## src/rtl/sort_pkg.sv

```systemverilog
// Shared types and helpers for the sort front-end and sorter cores.
// Holds the loader state encoding and the one-hot check used on slot selects.
package sort_pkg;

   localparam int DEF_WIDTH = 4;
   localparam int DEF_DEPTH = 4;

   typedef enum logic [1:0] {
      FILL    = 2'd0,
      READY   = 2'd1,
      HANDOFF = 2'd2,
      BUSY    = 2'd3
   } loader_state_t;

   function automatic logic onehot_check(input logic [63:0] v);
      return (v != '0) && ((v & (v - 64'd1)) == '0);
   endfunction

endpackage

```

## src/rtl/sort_input_loader_sync.sv

```systemverilog
// strobe_sync_edge: multi-stage synchronizer for an async strobe plus a
// single-cycle rising-edge pulse taken from the last synchronizer stage.
module strobe_sync_edge #(
   parameter int SYNC_FF = 2
) (
   input  logic clk,
   input  logic rst,
   input  logic strobe,
   output logic pulse
);

   logic [SYNC_FF-1:0] chain;
   logic               prev;

   always_ff @(posedge clk or posedge rst) begin
      if (rst) begin
         chain <= '0;
         prev  <= 1'b0;
      end else begin
         chain <= {chain[SYNC_FF-2:0], strobe};
         prev  <= chain[SYNC_FF-1];
      end
   end

   assign pulse = chain[SYNC_FF-1] & ~prev;

endmodule

```

## src/rtl/sort_input_loader.sv

```systemverilog
// Operand loader in front of the sorter: async strobe capture into a slot bank
// and start/done hand-off. Define SORT_LOADER_AUTO_IDX_EN for pointer addressing.
module sort_input_loader
   import sort_pkg::*;
#(
   parameter int WIDTH   = DEF_WIDTH,
   parameter int DEPTH   = DEF_DEPTH,
   parameter int SYNC_FF = 2
) (
   input  logic                   clk,
   input  logic                   rst,
   input  logic [DEPTH-1:0]       sel,
   input  logic [WIDTH-1:0]       din,
   input  logic                   wr_strobe,
   input  logic                   clear_i,
   input  logic                   go_i,
   input  logic                   sorter_done,
   output logic [DEPTH*WIDTH-1:0] data_flat,
   output logic [DEPTH-1:0]       valid_mask,
   output logic                   all_loaded,
   output logic                   start_o,
   output logic                   locked,
   output logic                   sel_err
);

   loader_state_t               state;
   logic [DEPTH-1:0][WIDTH-1:0] slots;
   logic                        wr_pulse;
   logic                        accept;
   logic                        wr_ok;
   logic [DEPTH-1:0]            wr_hot;
   logic [DEPTH-1:0]            valid_next;

   strobe_sync_edge #(
      .SYNC_FF(SYNC_FF)
   ) u_sync (
      .clk   (clk),
      .rst   (rst),
      .strobe(wr_strobe),
      .pulse (wr_pulse)
   );

`ifdef SORT_LOADER_AUTO_IDX_EN
   localparam int PW = $clog2(DEPTH);
   logic [PW-1:0] ptr;

   always_comb begin
      wr_hot = '0;
      wr_hot[ptr] = 1'b1;
      wr_ok = 1'b1;
   end
`else
   always_comb begin
      wr_hot = sel;
      wr_ok  = onehot_check(64'(sel));
   end
`endif

   // Bank is only writable while the sorter does not own it.
   always_comb begin
      accept     = wr_pulse && !clear_i &&
                   (state == FILL || state == READY);
      valid_next = valid_mask;
      if (accept && wr_ok)
         valid_next = valid_mask | wr_hot;
   end

   always_ff @(posedge clk or posedge rst) begin
      if (rst) begin
         state      <= FILL;
         slots      <= '0;
         valid_mask <= '0;
         all_loaded <= 1'b0;
         start_o    <= 1'b0;
         locked     <= 1'b0;
         sel_err    <= 1'b0;
`ifdef SORT_LOADER_AUTO_IDX_EN
         ptr        <= '0;
`endif
      end else begin
         start_o <= 1'b0;
         unique case (state)
            FILL, READY: begin
               if (clear_i) begin
                  valid_mask <= '0;
                  all_loaded <= 1'b0;
                  sel_err    <= 1'b0;
                  state      <= FILL;
`ifdef SORT_LOADER_AUTO_IDX_EN
                  ptr        <= '0;
`endif
               end else begin
                  if (accept) begin
                     if (wr_ok) begin
                        for (int k = 0; k < DEPTH; k++)
                           if (wr_hot[k])
                              slots[k] <= din;
`ifdef SORT_LOADER_AUTO_IDX_EN
                        ptr <= (ptr == PW'(DEPTH - 1)) ? '0 : ptr + 1'b1;
`endif
                     end else begin
                        sel_err <= 1'b1;
                     end
                  end
                  valid_mask <= valid_next;
                  all_loaded <= &valid_next;
                  // go_i only counts once READY was already reached.
                  if (state == READY && go_i) begin
                     state   <= HANDOFF;
                     start_o <= 1'b1;
                     locked  <= 1'b1;
                  end else if (&valid_next) begin
                     state <= READY;
                  end else begin
                     state <= FILL;
                  end
               end
            end
            HANDOFF: begin
               state <= BUSY;
            end
            BUSY: begin
               if (sorter_done) begin
                  state  <= READY;
                  locked <= 1'b0;
               end
            end
            default: state <= FILL;
         endcase
      end
   end

`ifdef SORT_LOADER_AUTO_IDX_EN
   assign data_flat = slots;
`else
   assign data_flat = slots;
`endif

endmodule

```

## config.mk

```make
export PLATFORM = asap7
export DESIGN_NAME = sort_input_loader
export DESIGN_NICKNAME = d
export VERILOG_FILES = /design/src/rtl/sort_pkg.sv /design/src/rtl/sort_input_loader_sync.sv /design/src/rtl/sort_input_loader.sv
export SDC_FILE = /design/constraint.sdc
export NUM_CORES = 1
export LEC_CHECK = 0
export CORE_ASPECT_RATIO = 2
export CORE_UTILIZATION = 55
export CORNER = TC
export CTS_CLUSTER_DIAMETER = 5
export DETAILED_ROUTE_END_ITERATION = 7
export DONT_BUFFER_PORTS = 1
export PLACE_DENSITY_LB_ADDON = 0.3
export SLEW_MARGIN = 20
export SYNTH_ARGS = -nofsm -noshare
export SYNTH_HDL_FRONTEND = slang
export SYNTH_HIERARCHICAL = 1
export SYNTH_MINIMUM_KEEP_SIZE = 0
export SYNTH_SLANG_ARGS = --single-unit
export TNS_END_PERCENT = 30
```

## constraint.sdc

```tcl
# times in ps, capacitances in fF
create_clock -name clk -period 290 [get_ports clk]
set_input_delay 58 -clock clk [delete_from_list [all_inputs] [get_ports clk]]
set_output_delay 58 -clock clk [all_outputs]
set_load 2 [all_outputs]
```

* Word level (Yosys, flattened, before mapping)
Cells that the tools add are included.
** Storage, ports and cells
- Input port bits :: 14
- Output and inout bits :: 24
- Bits in registers :: 29
- Logic and storage cells :: 63
** Cells by class
- Bitwise logic cells :: 5
- Mux-type cells :: 18
- Equality and inequality tests :: 7
- Reduce and logical (&&, ||, !) cells :: 20
- Add/sub/neg operators :: 1
** Operator list (number)
- $and A4 B64 Y64 :: 1
- $logic_not A64 Y1 :: 1
- $reduce_and A5 Y1 :: 4
- $mux W1 :: 11
- $mux W4 :: 2
- $ne A2 B2 Y1 const B :: 4
- $reduce_and A4 Y1 :: 2
- $mux W2 :: 3
- $pmux W2 S3 :: 1
- $logic_and A1 B1 Y1 :: 5
- $sub A4 B1 Y5 const B :: 1
- $eq A2 B2 Y1 const B :: 2
- $or A4 B4 Y4 :: 1
- $reduce_bool A2 Y1 :: 2
- $reduce_bool A4 Y1 :: 1
- $reduce_and A3 Y1 :: 1
- $eq A2 B1 Y1 const B :: 1
- $logic_not A2 Y1 :: 1
- $not A1 Y1 :: 2
- $pmux W1 S2 :: 1
- $reduce_or A2 Y1 :: 1
- $and A1 B1 Y1 :: 1
- $logic_not A1 Y1 :: 1
- $logic_or A1 B1 Y1 :: 1

* Logic depth before layout (Yosys ltp)
Gate-level depths: netlist (run 1).
- Depth after elaboration :: 11
- Depth in mapped cells :: 8
- Gate-level depth less buffers :: 7

* Hierarchy
Netlist (run 1), hierarchy kept.
** By module, submodules not included
- sort_input_loader :: cells an instance 124, times used 1, sequential area each 9.856 µm², area an instance 18.006 µm²
- strobe_sync_edge :: cells an instance 8, times used 1, sequential area each 1.137 µm², area an instance 1.502 µm²

* Worst setup path after synthesis (run 1)
OpenSTA, ideal clock, no wires.
- Kind :: reg2reg
- Start :: register u_sync.chain[1]
- End :: register state[0]
- Slack :: 3.7 ps
- Path buffers :: 1
- Setup time :: 24.8 ps
- Period minus slack after synthesis :: 286.3 ps
- Required time :: 265.2 ps
- Arrival :: 261.5 ps
- Stages on the path, launching flop included :: 9
- Path through :: DFFASRHQNx1 > INVx4 > AND2x4 > NAND2x2 > OR3x1 > OR4x1 > BUFx3 > AO222x2 > OAI21x1
** Between the ends
- Longest elaborated chain between the ends :: 10
** Ends and longest elaborated chain
- start: declaration :: line sort_input_loader_sync.sv:12 : logic [SYNC_FF-1:0] chain;
- start signal: assignment :: line sort_input_loader_sync.sv:20 : chain <= {chain[SYNC_FF-2:0], strobe};
- $and A1 B1 Y1 :: line sort_input_loader_sync.sv:25 : assign pulse = chain[SYNC_FF-1] & ~prev;
- via wr_pulse :: line sort_input_loader.sv:28 : logic wr_pulse;
- $logic_and A1 B1 Y1 (2 in series) :: line sort_input_loader.sv:61 : accept = wr_pulse && !clear_i &&
- $logic_and A1 B1 Y1 :: line sort_input_loader.sv:64 : if (accept && wr_ok)
- $mux W4 :: line sort_input_loader.sv:64
- $reduce_and A4 Y1 :: line sort_input_loader.sv:112 : end else if (&valid_next) begin
- $mux W1 :: line sort_input_loader.sv:112
- $mux W2 :: line sort_input_loader.sv:108 : if (state == READY && go_i) begin
- $mux W2 :: line sort_input_loader.sv:84 : if (clear_i) begin
- $pmux W2 S3 :: line sort_input_loader.sv:82 : unique case (state)
- end signal: assignment :: line sort_input_loader.sv:109 : state <= HANDOFF;
- end signal: assignment :: line sort_input_loader.sv:113 : state <= READY;
- end signal: assignment :: line sort_input_loader.sv:115 : state <= FILL;
- end: declaration :: line sort_input_loader.sv:26 : loader_state_t state;
The timed path passes the listed nets, and every way through them passes these cells.
A chain may end at the register's enable or synchronous reset.

* Worst setup path after layout (run 1)
- Start :: register u_sync.chain[1]
- End :: register slots (netlist bit data_flat[6])
** Between the ends
- Longest elaborated chain between the ends :: 4
** Ends and longest elaborated chain
- $and A1 B1 Y1 :: line sort_input_loader_sync.sv:25
- via wr_pulse :: line sort_input_loader.sv:28
- $logic_and A1 B1 Y1 (2 in series) :: line sort_input_loader.sv:61
- $reduce_and A5 Y1 (no line)
- end signal: indexed assignment :: line sort_input_loader.sv:97 : slots[k] <= din;
- end: declaration :: line sort_input_loader.sv:27 : logic [DEPTH-1:0][WIDTH-1:0] slots;
The timed path passes the listed nets, and every way through them passes these cells.

==> flow_summary_export.csv, run 1 <==
group,metric,value,unit
pwr,ir_drop,0.003705,V
synth,synthArstFlopShare,100.0,%
critical_path,path_max_fanout,9,
pwr,leakage,14.86,nW
cts,clock_sinks,29,
critical_path,timing.critical_path.buf_inv,2,
routing,first_pass_iters,2,
critical_path,critPathKind,"register to register",
global_route,grt-ovfl-total,0,
placement,port_buffers,0,
synth,synthTopCellsByCount,"34 x INVx1, 29 x DFFASRHQNx1, 17 x NAND2x1, 17 x OA21x2",
critical_path,ff2ff_setup_slack,5,ps
job,cap_violations,0,
synth,synth-compound-area-share,17.56,%
timing,setup_ws,5.152,ps
placement,dp_hpwl,291.3,µm
finish,diodes,0,
critical_path,crit_family,"simple AND/OR/NAND/NOR gates",
critical_path,worstPathCellList,"INVx4 -> AND2x4 -> NAND2x2 -> OR3x1 -> OR4x1 -> BUFx3 -> NAND2x1 -> OA21x2",
cts,cts_htree_levels,2,
routing,drt-wirelength-per-cell,1.601,µm
floorplan,start_util,57.92,%
critical_path,critPathRequiredTime,322,ps
synth,yosys.area_share.adder,0,%
routing,drc,0,
placement,preCtsSetupSlack,15.06,ps
run_status,status,"completed",
routing,via_per_inst,5.474,
finish,fillers,181,
pwr,power_density,12230,nW/µm²
floorplan,die-area,64.73,µm²
routing,drtIter0Drc,15,
synth,yosysMostFrequentCell,"INVx1",
routing,wirelength,365,µm
synth,synth_xor_area_share,0.8221,%
floorplan,core.rowCount,30,
timing,slew_violations,0,
placement,gp_congestion,0.5249,
synth,synth_seq_cells,29,
timing,post-route-period-util,98.22,%
timing,finalHoldViolations,0,
synth,synth_flop_cell,"DFFASRHQNx1",
routing,wirelength_m2,99,µm
timing,finalCriticalPeriod,284.8,ps
synth,synth_seq_area_share,56.35,%
finish,nets,182,
critical_path,slowest_delay,71,ps
critical_path,cp-end-kind,"register",
floorplan,core_area,33.68,µm²
critical_path,start_kind,"register",
routing,wl_m4,46,µm
synth,syn_avg_cell_area,0.1478,µm²
synth,synth_comb_area_leader,"compound AO/OA/AOI/OAI gates",
routing,vias,1248,
placement,placed_area,22.34,µm²
global_route,grt_pass1_wl,580,µm
synth,yosys.area.top_type_share,56.35,%
timing,finalSetupTns,0,ps
floorplan,fp.dieH,10.42,µm
critical_path,reg2reg_depth,8,
global_route,grtUsageTotal,7.335,%
floorplan,io_pins,38,
finish,post-route-util,68.57,%
routing,drtAntennaViolNets,0,
timing,setup_viol,0,
finish,syn_to_final_growth,18.39,%
finish,final_area,23.09,µm²
cts,cts_inserted_buffers,5,
critical_path,critPathSlowestCell,"DFFASRHQNx1",
cts,clk_pin_slew_worst_paths,26,ps
timing,slew_headroom,32.02,%
cts,clkLatencyLatePin,48,ps
synth,syn_area,19.51,µm²
global_route,grt_pass1_vias,1247,
timing,timing.fmax,3511,MHz
synth,ys_types,23,
cts,cts_tree,"built",
cts,clock_path_buffers,2,
synth,netlist_instances,132,
worst_hold_path,hold_path.class,"input port to async pin",
global_route,grt_start_max_net_pins,27,
synth,yosysTopAreaCell,"DFFASRHQNx1",
cts,cts-root-buf,"BUFx2",
critical_path,rr_startpoint,"u_sync/chain[1]",
synth,yosysWarnings,33,
synth,synth.top_cells.by_area,"DFFASRHQNx1 56%, OA21x2 8.9%, INVx1 7.6%, NAND2x1 7.6%, AOI21x1 2.4%",
synth,synthSimpleGateAreaFrac,13.98,%
timing,rsz0062_at_grt,"no",
timing,clock_skew,3.301,ps
timing,worst_pin_slew,217.5,ps
routing,wl_m3,200,µm
finish,final_layout_size_suffix_gt1_share,22.62,%
critical_path,arrival,316,ps
critical_path,r2r-end,"data_flat[6]",
floorplan,die_x,6.211,µm
## metrics by stage
stage          hold WS (ps)  instances  total power, W
2_1_floorplan         43.54        159       0.0002092
3_3_place_gp          44.67        219       0.0002147
3_5_place_dp          45.22        219       0.0002161
4_1_cts               5.096        228       0.0002837
5_1_grt               3.288        228       0.0002915
6_report              5.559        228       0.0002824
## final cells by class
| cell class | instances | area (µm²) | area share (%) |
|---|---|---|---|
| Timing Repair Buffer | 7 | 0.5832 | 2.525 |
| Multi-Input combinational cell | 61 | 6.313 | 27.34 |
| Tap cell | 60 | 1.750 | 7.576 |
| Inverter | 35 | 1.575 | 6.818 |
| Sequential cell | 29 | 10.99 | 47.60 |
| Clock buffer | 7 | 0.6124 | 2.652 |
| Tie cell | 29 | 1.268 | 5.492 |
## worst max-delay path by stage
stage                    start      endpoint  slack [ps]  cells after the start
2_1_floorplan  u_sync/chain[1]      state[0]           4                      8
3_3_place_gp   u_sync/chain[1]  data_flat[5]          16                      8
3_5_place_dp   u_sync/chain[1]  data_flat[6]          15                      8
4_1_cts        u_sync/chain[1]  data_flat[6]           8                      8
5_1_grt        u_sync/chain[1]  data_flat[6]           1                      8
6_report       u_sync/chain[1]  data_flat[6]           5                      8
## registers in the layout (all words and copies together), names as in the netlist
name / flops
all_loaded: 1
data_flat: 16
locked: 1
sel_err: 1
start_o: 1
state: 2
u_sync/chain: 2
u_sync/prev: 1
valid_mask: 4
## worst reg2reg max path, delay by kind of cell (launching register included)
kind	cells	stage delay, ps
compound gates	1	24
buf+inv	2	44
flops	1	71
simple gates	5	129
## power breakdown
part	total (W)	switching [W]	leakage [nW]	internal [W]
logic	0.0000713	0.0000412	8.93	0.0000301
registers	0.000142	0.0000145	5.29	0.000127
clock network	0.0000691	0.0000368	0.648	0.0000323
total	0.000282	0.0000925	14.9	0.000190
## cells by family after synthesis
logic type | after synthesis
and+or+nand+nor | 29
AOI/OAI and AO/OA | 31
other | 2
DFF | 29
buffers and inverters | 40
xor gates and xnor gates | 1
## repair_timing
action | 4_1_cts | 5_1_grt
setup buffers | 0 | 0
gates resized for setup | 0 | 0
hold endpoints to repair | 4 | 0
hold buffers | 2 | 0
## metal layers
metal	track usage [%]	part of all wire [%]	up-vias
M1	-	-	447
M2	12.44	27	689
M3	15.67	55	87
M4	4.306	13	25
M5	3.248	5.2	0
M6	0	0	0
M7	0	0	-
## layout by cell type (no fill, tap or decap)
cell type	Yosys	routed
AO221x1	2	2
OR3x1	3	3
TIEHIx1	2	29
OA21x2	17	17
AO21x1	3	3
NAND2x1	17	17
INVx4	1	1
AND4x1	1	1
OAI22x1	1	1
INVx1	34	34
AND2x2	1	1
BUFx3	2	5
NAND2x2	1	1
BUFx8	0	1
DFFASRHQNx1	29	29
OAI21x1	3	3
OR4x1	4	4
BUFx2	1	8
OR2x2	1	1
AND2x4	1	1
AO222x2	1	1
AOI21x1	4	4
XNOR2x2	1	1
No activity file was read; power rests on OpenSTA's default activity.
==> run 2, diff against run 1 <==
--- a/config.mk
+++ b/config.mk
@@ -5,8 +5,10 @@
 export SDC_FILE = /design/constraint.sdc
 export NUM_CORES = 1
 export LEC_CHECK = 0
+export CELL_PAD_IN_SITES_DETAIL_PLACEMENT = 1
+export CELL_PAD_IN_SITES_GLOBAL_PLACEMENT = 1
 export CORE_ASPECT_RATIO = 2
-export CORE_UTILIZATION = 55
+export CORE_UTILIZATION = 44
 export CORNER = TC
 export CTS_CLUSTER_DIAMETER = 5
 export DETAILED_ROUTE_END_ITERATION = 7
==> run 2 against run 1 <==
- worst setup slack better by 4.6 ps
- cell count grew 4.4%
- clock-buffer cell count increased by 1
- core utilization is 13 points lower
- sequential cell count unchanged
- largest cell class unchanged
- largest power group unchanged
==> flow_summary_export.csv, run 2 (same netlist as run 1, synthesis figures left out) <==
group,metric,value,unit
run_status,status,"completed",
global_route,grtUsageTotal,6.503,%
routing,drt-wirelength-per-cell,1.588,µm
critical_path,start_kind,"register",
timing,post-route-period-util,96.64,%
floorplan,die-area,76.58,µm²
pwr,clock_power_share,30.8,%
finish,final_layout_size_suffix_gt1_share,23.53,%
timing,finalHoldViolations,0,
placement,dp_hpwl,314.1,µm
finish,fillers,311,
routing,drc,0,
cts,cts_tree,"built",
pwr,ir_drop,0.003885,V
timing,rsz0062_at_grt,"no",
finish,final_cell_mix,"34 x INVx1, 29 x DFFASRHQNx1, 29 x TIEHIx1, 17 x NAND2x1, 17 x OA21x2",
finish,multi_input_area,6.313,µm²
global_route,grt_start_max_net_pins,15,
placement,gp_congestion,0.5406,
timing,worst_pin_slew,116.7,ps
finish,diodes,0,
timing,setup_ws,9.730,ps
critical_path,crit_family,"simple AND/OR/NAND/NOR gates",
placement,port_buffers,0,
floorplan,core.rowCount,34,
cts,cts-root-buf,"BUFx2",
finish,largest_reg_flops,16,
timing,clock_skew,3.594,ps
routing,via_per_inst,4.912,
pwr,p_sw_share,30.90,%
cts,clock_path_buffers,2,
critical_path,cp-end-kind,"register",
routing,first_pass_iters,3,
cts,clkLatencyLatePin,49,ps
cts,cts_htree_levels,2,
critical_path,critPathSlowestCell,"DFFASRHQNx1",
timing,slew_violations,0,
cts,cts_inserted_buffers,5,
routing,wl_m4,36,µm
pwr,p_int,0.0002124,W
critical_path,critPathKind,"register to register",
floorplan,io_pins,38,
routing,wirelength,378,µm
finish,final_common_cell,"INVx1",
critical_path,critPathRequiredTime,323,ps
critical_path,timing.critical_path.buf_inv,2,
critical_path,worstPathCellList,"INVx4 -> AND2x4 -> NAND2x2 -> OR3x1 -> OR4x1 -> BUFx3 -> NAND2x1 -> OA21x2",
pwr,leakage,15.86,nW
placement,preCtsSetupSlack,7.835,ps
floorplan,start_util,45.76,%
routing,vias,1169,
timing,finalSetupTns,0,ps
routing,wirelength_m2,109,µm
pwr,power_density,12890,nW/µm²
timing,slew_headroom,63.54,%
floorplan,fp.dieH,11.42,µm
floorplan,core_area,42.63,µm²
routing,drtIter0Drc,23,
finish,syn_to_final_growth,22.20,%
pwr,power_switching,0.00009497,W
routing,drtAntennaViolNets,0,
global_route,grt_pass1_vias,1276,
critical_path,slowest_delay,72,ps
timing,finalCriticalPeriod,280.3,ps
pwr,power_frac_seq,46.0,%
cts,clk_pin_slew_worst_paths,28,ps
timing,setup_viol,0,
finish,nets,183,
pwr,p_total,0.0003074,W
job,cap_violations,0,
cts,clock_sinks,29,
global_route,grt_pass1_wl,616,µm
floorplan,die_x,6.708,µm
pwr,p_comb_share,23.2,%
finish,ff_latch_area,10.99,µm²
worst_hold_path,hold_path.class,"input port to async pin",
timing,timing.fmax,3568,MHz
critical_path,arrival,313,ps
global_route,grt-ovfl-total,0,
routing,wl_m3,216,µm
critical_path,path_max_fanout,9,
==> run 2: final timing paths <==
kind / start / endpoint / slack [ps] / cells past startpoint
min: rst / u_sync/prev / 4 / 2
min in group clk: wr_strobe / u_sync/chain[0] / 6 / 1
max: u_sync/chain[1] / data_flat[8] / 10 / 8
max in group asynchronous: rst / data_flat[8] / 196 / 2
min reg2reg: u_sync/chain[0] / u_sync/chain[1] / 47 / 1
max reg2reg: u_sync/chain[1] / data_flat[8] / 10 / 8
==> run 2: what timing repair did <==
action	4_1_cts	5_1_grt
setup endpoints to repair	0	8
endpoints found under the hold margin	4	0
setup buffers	0	0
hold buffers	2	0
resized for setup	0	3
==> run 2: per-stage QoR <==
stage / cell area [µm²] / hold slack [ps] / cells / utilization, %
global route: 23.84 / 1.803 / 238 / 55.92
CTS: 23.72 / 3.726 / 238 / 55.64
global placement: 22.66 / 44.69 / 228 / 53.15
floorplan: 20.69 / 43.54 / 159 / -
finish: 23.84 / 4.322 / 238 / 55.92
detailed placement: 22.66 / 44.85 / 228 / 53.15
==> run 2: cell type report <==
cell class / count / share of cell area, %
Multi-Input combinational cell: 61 / 26.48
Sequential cell: 29 / 46.12
Tap cell: 68 / 8.318
Clock buffer: 8 / 3.853
Timing Repair Buffer: 8 / 3.303
Tie cell: 29 / 5.321
Inverter: 35 / 6.606
==> run 2: power by group through the flow <==
stage                     sequential [W]  clock [W]  combinational, W
after floorplan                 0.000141          0         0.0000677
after CTS                       0.000142  0.0000952         0.0000724
after global placement          0.000145          0         0.0000703
after global routing            0.000143   0.000100         0.0000756
after detailed placement        0.000145          0         0.0000715
final                           0.000141  0.0000947         0.0000713
==> run 2: layer usage <==
| metal | GRT usage (%) | part of all wire, % | vias to the layer above |
|---|---|---|---|
| M1 | - | - | 450 |
| M2 | 10.95 | 29 | 639 |
| M3 | 14.65 | 57 | 61 |
| M4 | 3.240 | 9.5 | 19 |
| M5 | 2.567 | 3.7 | 0 |
| M6 | 0 | 0 | 0 |
| M7 | 0 | 0 | - |
==> run 3, diff against run 2 <==
--- a/config.mk
+++ b/config.mk
@@ -8,8 +8,9 @@
 export CELL_PAD_IN_SITES_DETAIL_PLACEMENT = 1
 export CELL_PAD_IN_SITES_GLOBAL_PLACEMENT = 1
 export CORE_ASPECT_RATIO = 2
-export CORE_UTILIZATION = 44
+export CORE_UTILIZATION = 46
 export CORNER = TC
+export CTS_BUF_LIST = BUFx4_ASAP7_75t_R
 export CTS_CLUSTER_DIAMETER = 5
 export DETAILED_ROUTE_END_ITERATION = 7
 export DONT_BUFFER_PORTS = 1
==> run 3 against run 2 <==
- die area is 3.3% lower
- clock-buffer cell count is 3 lower
- combinational power hardly changed
- cell count is 0.84% lower
- sequential power hardly changed
- register-to-register slack hardly changed
- highest routed layer unchanged
==> flow_summary_export.csv, run 3 (same netlist as run 1, synthesis figures left out) <==
group,metric,value,unit
run_status,status,"completed",
timing,hold_ws,2.517,ps
cts,cts-root-buf,"BUFx4",
job,cap_violations,0,
critical_path,arrival,318,ps
timing,slew_headroom,31.92,%
floorplan,fp.dieH,11.21,µm
finish,final_layout_size_suffix_gt1_share,23.53,%
pwr,ir_drop,0.003874,V
cts,cts_tree,"built",
routing,wl_m3,210,µm
timing,post-route-period-util,96.65,%
floorplan,core_area,40.42,µm²
critical_path,reg2reg_depth,8,
routing,first_pass_iters,3,
cts,postCtsSetupRepairBufs,0,
cts,clkLatencyLatePin,54,ps
timing,setup_viol,0,
timing,slew_violations,0,
routing,vias,1237,
global_route,grt_pass1_wl,596,µm
placement,dp_hpwl,307.8,µm
critical_path,path_max_fanout,5,
finish,largest_reg_flops,16,
critical_path,cp-end-kind,"register",
routing,drt-wirelength-per-cell,1.602,µm
finish,final_cell_mix,"34 x INVx1, 29 x DFFASRHQNx1, 29 x TIEHIx1, 17 x NAND2x1, 17 x OA21x2",
pwr,power_density,12280,nW/µm²
cts,clock_sinks,29,
critical_path,critPathRequiredTime,327,ps
global_route,grt_start_max_net_pins,27,
floorplan,io_pins,38,
finish,diodes,0,
routing,wl_m4,32,µm
timing,clock_skew,3.375,ps
critical_path,r2r-end,"data_flat[4]",
routing,drc,0,
placement,preCtsSetupSlack,9.821,ps
worst_hold_path,hold_path.class,"input port to async pin",
placement,dp.cells,226,
floorplan,die_x,6.604,µm
finish,syn_to_final_growth,20.40,%
cts,cts_inserted_buffers,5,
critical_path,critPathKind,"register to register",
routing,drtIter0Drc,21,
routing,via_per_inst,5.242,
pwr,leakage,15.38,nW
timing,finalCriticalPeriod,280.3,ps
routing,drtAntennaViolNets,0,
global_route,grtUsageTotal,6.725,%
global_route,grt_pass1_vias,1252,
timing,timing.fmax,3568,MHz
critical_path,rr_startpoint,"u_sync/chain[1]",
finish,nets,183,
global_route,grt-ovfl-total,0,
timing,finalHoldViolations,0,
routing,wirelength_m2,106,µm
floorplan,start_util,48.27,%
placement,gp_congestion,0.5283,
floorplan,core.rowCount,33,
timing,worst_pin_slew,217.9,ps
placement,port_buffers,0,
critical_path,start_kind,"register",
cts,clock_path_buffers,2,
finish,fillers,289,
timing,setup_ws,9.724,ps
routing,wirelength,378,µm
critical_path,ff2ff_setup_slack,10,ps
floorplan,die-area,74.02,µm²
finish,final_common_cell,"INVx1",
cts,cts_htree_levels,2,
cts,clk_pin_slew_worst_paths,19,ps
timing,finalSetupTns,0,ps
timing,rsz0062_at_grt,"no",
finish,final_cells,236,
[run 3: final cells by class]
cell class / count / area, µm² / share of cell area, %
clock inverters: 3 / 0.1750 / 0.7449
inverters: 35 / 1.575 / 6.704
multi-input cells: 61 / 6.313 / 26.88
tie cells: 29 / 1.268 / 5.400
flip-flops and latches: 29 / 10.99 / 46.80
repair buffers: 8 / 0.7290 / 3.104
well taps: 66 / 1.925 / 8.194
clock buffers: 5 / 0.5103 / 2.173
[run 3: timing repair]
action                     in CTS  in global routing
hold endpoints to repair        4                  0
hold buffers                    2                  0
gates resized for setup         0                  1
setup endpoints to repair       0                  3
[run 3: where the power goes]
part / total (W) / leakage (nW) / switching [W] / internal (W)
clock: 0.0000750 / 0.750 / 0.0000413 / 0.0000336
combinational: 0.0000711 / 9.34 / 0.0000410 / 0.0000301
sequential: 0.000142 / 5.29 / 0.0000145 / 0.000128
total: 0.000288 / 15.4 / 0.0000969 / 0.000192
[run 3: metrics by stage]
step           area, µm²  total power, W  util (%)
6_report           23.49       0.0002884     58.12
5_1_grt            23.49       0.0002984     58.12
4_1_cts            23.43       0.0002897     57.97
3_5_place_dp       22.60       0.0002165     55.92
3_3_place_gp       22.60       0.0002144     55.92
2_1_floorplan      20.69       0.0002092         -
[run 3: how the worst max path moves through the flow]
stage                     cells past startpoint  slack (ps)            start      endpoint
final                                         8          10  u_sync/chain[1]  data_flat[4]
after global routing                          8         0.9  u_sync/chain[1]  data_flat[4]
after CTS                                     8           6  u_sync/chain[1]  data_flat[1]
after detailed placement                      8          10  u_sync/chain[1]  data_flat[3]
after global placement                        7          14  u_sync/chain[1]      state[0]
after floorplan                               8           4  u_sync/chain[1]      state[0]
[run 3: worst max-delay path: stages (launching register included)]
cell,delay [ps]
DFFASRHQNx1,69
INVx4,12
AND2x4,20
NAND2x2,9
OR3x1,35
OR4x1,52
BUFx3,30
NAND2x1,12
OA21x2,23
[run 3: metal layers]
metal | vias to the layer above | GRT usage, % | part of all wire [%]
M1 | 450 | - | -
M2 | 696 | 10.92 | 28
M7 | - | 0 | 0
M6 | 0 | 0 | 0
M5 | 0 | 4.197 | 7.7
M4 | 28 | 3.004 | 8.5
M3 | 63 | 14.63 | 56
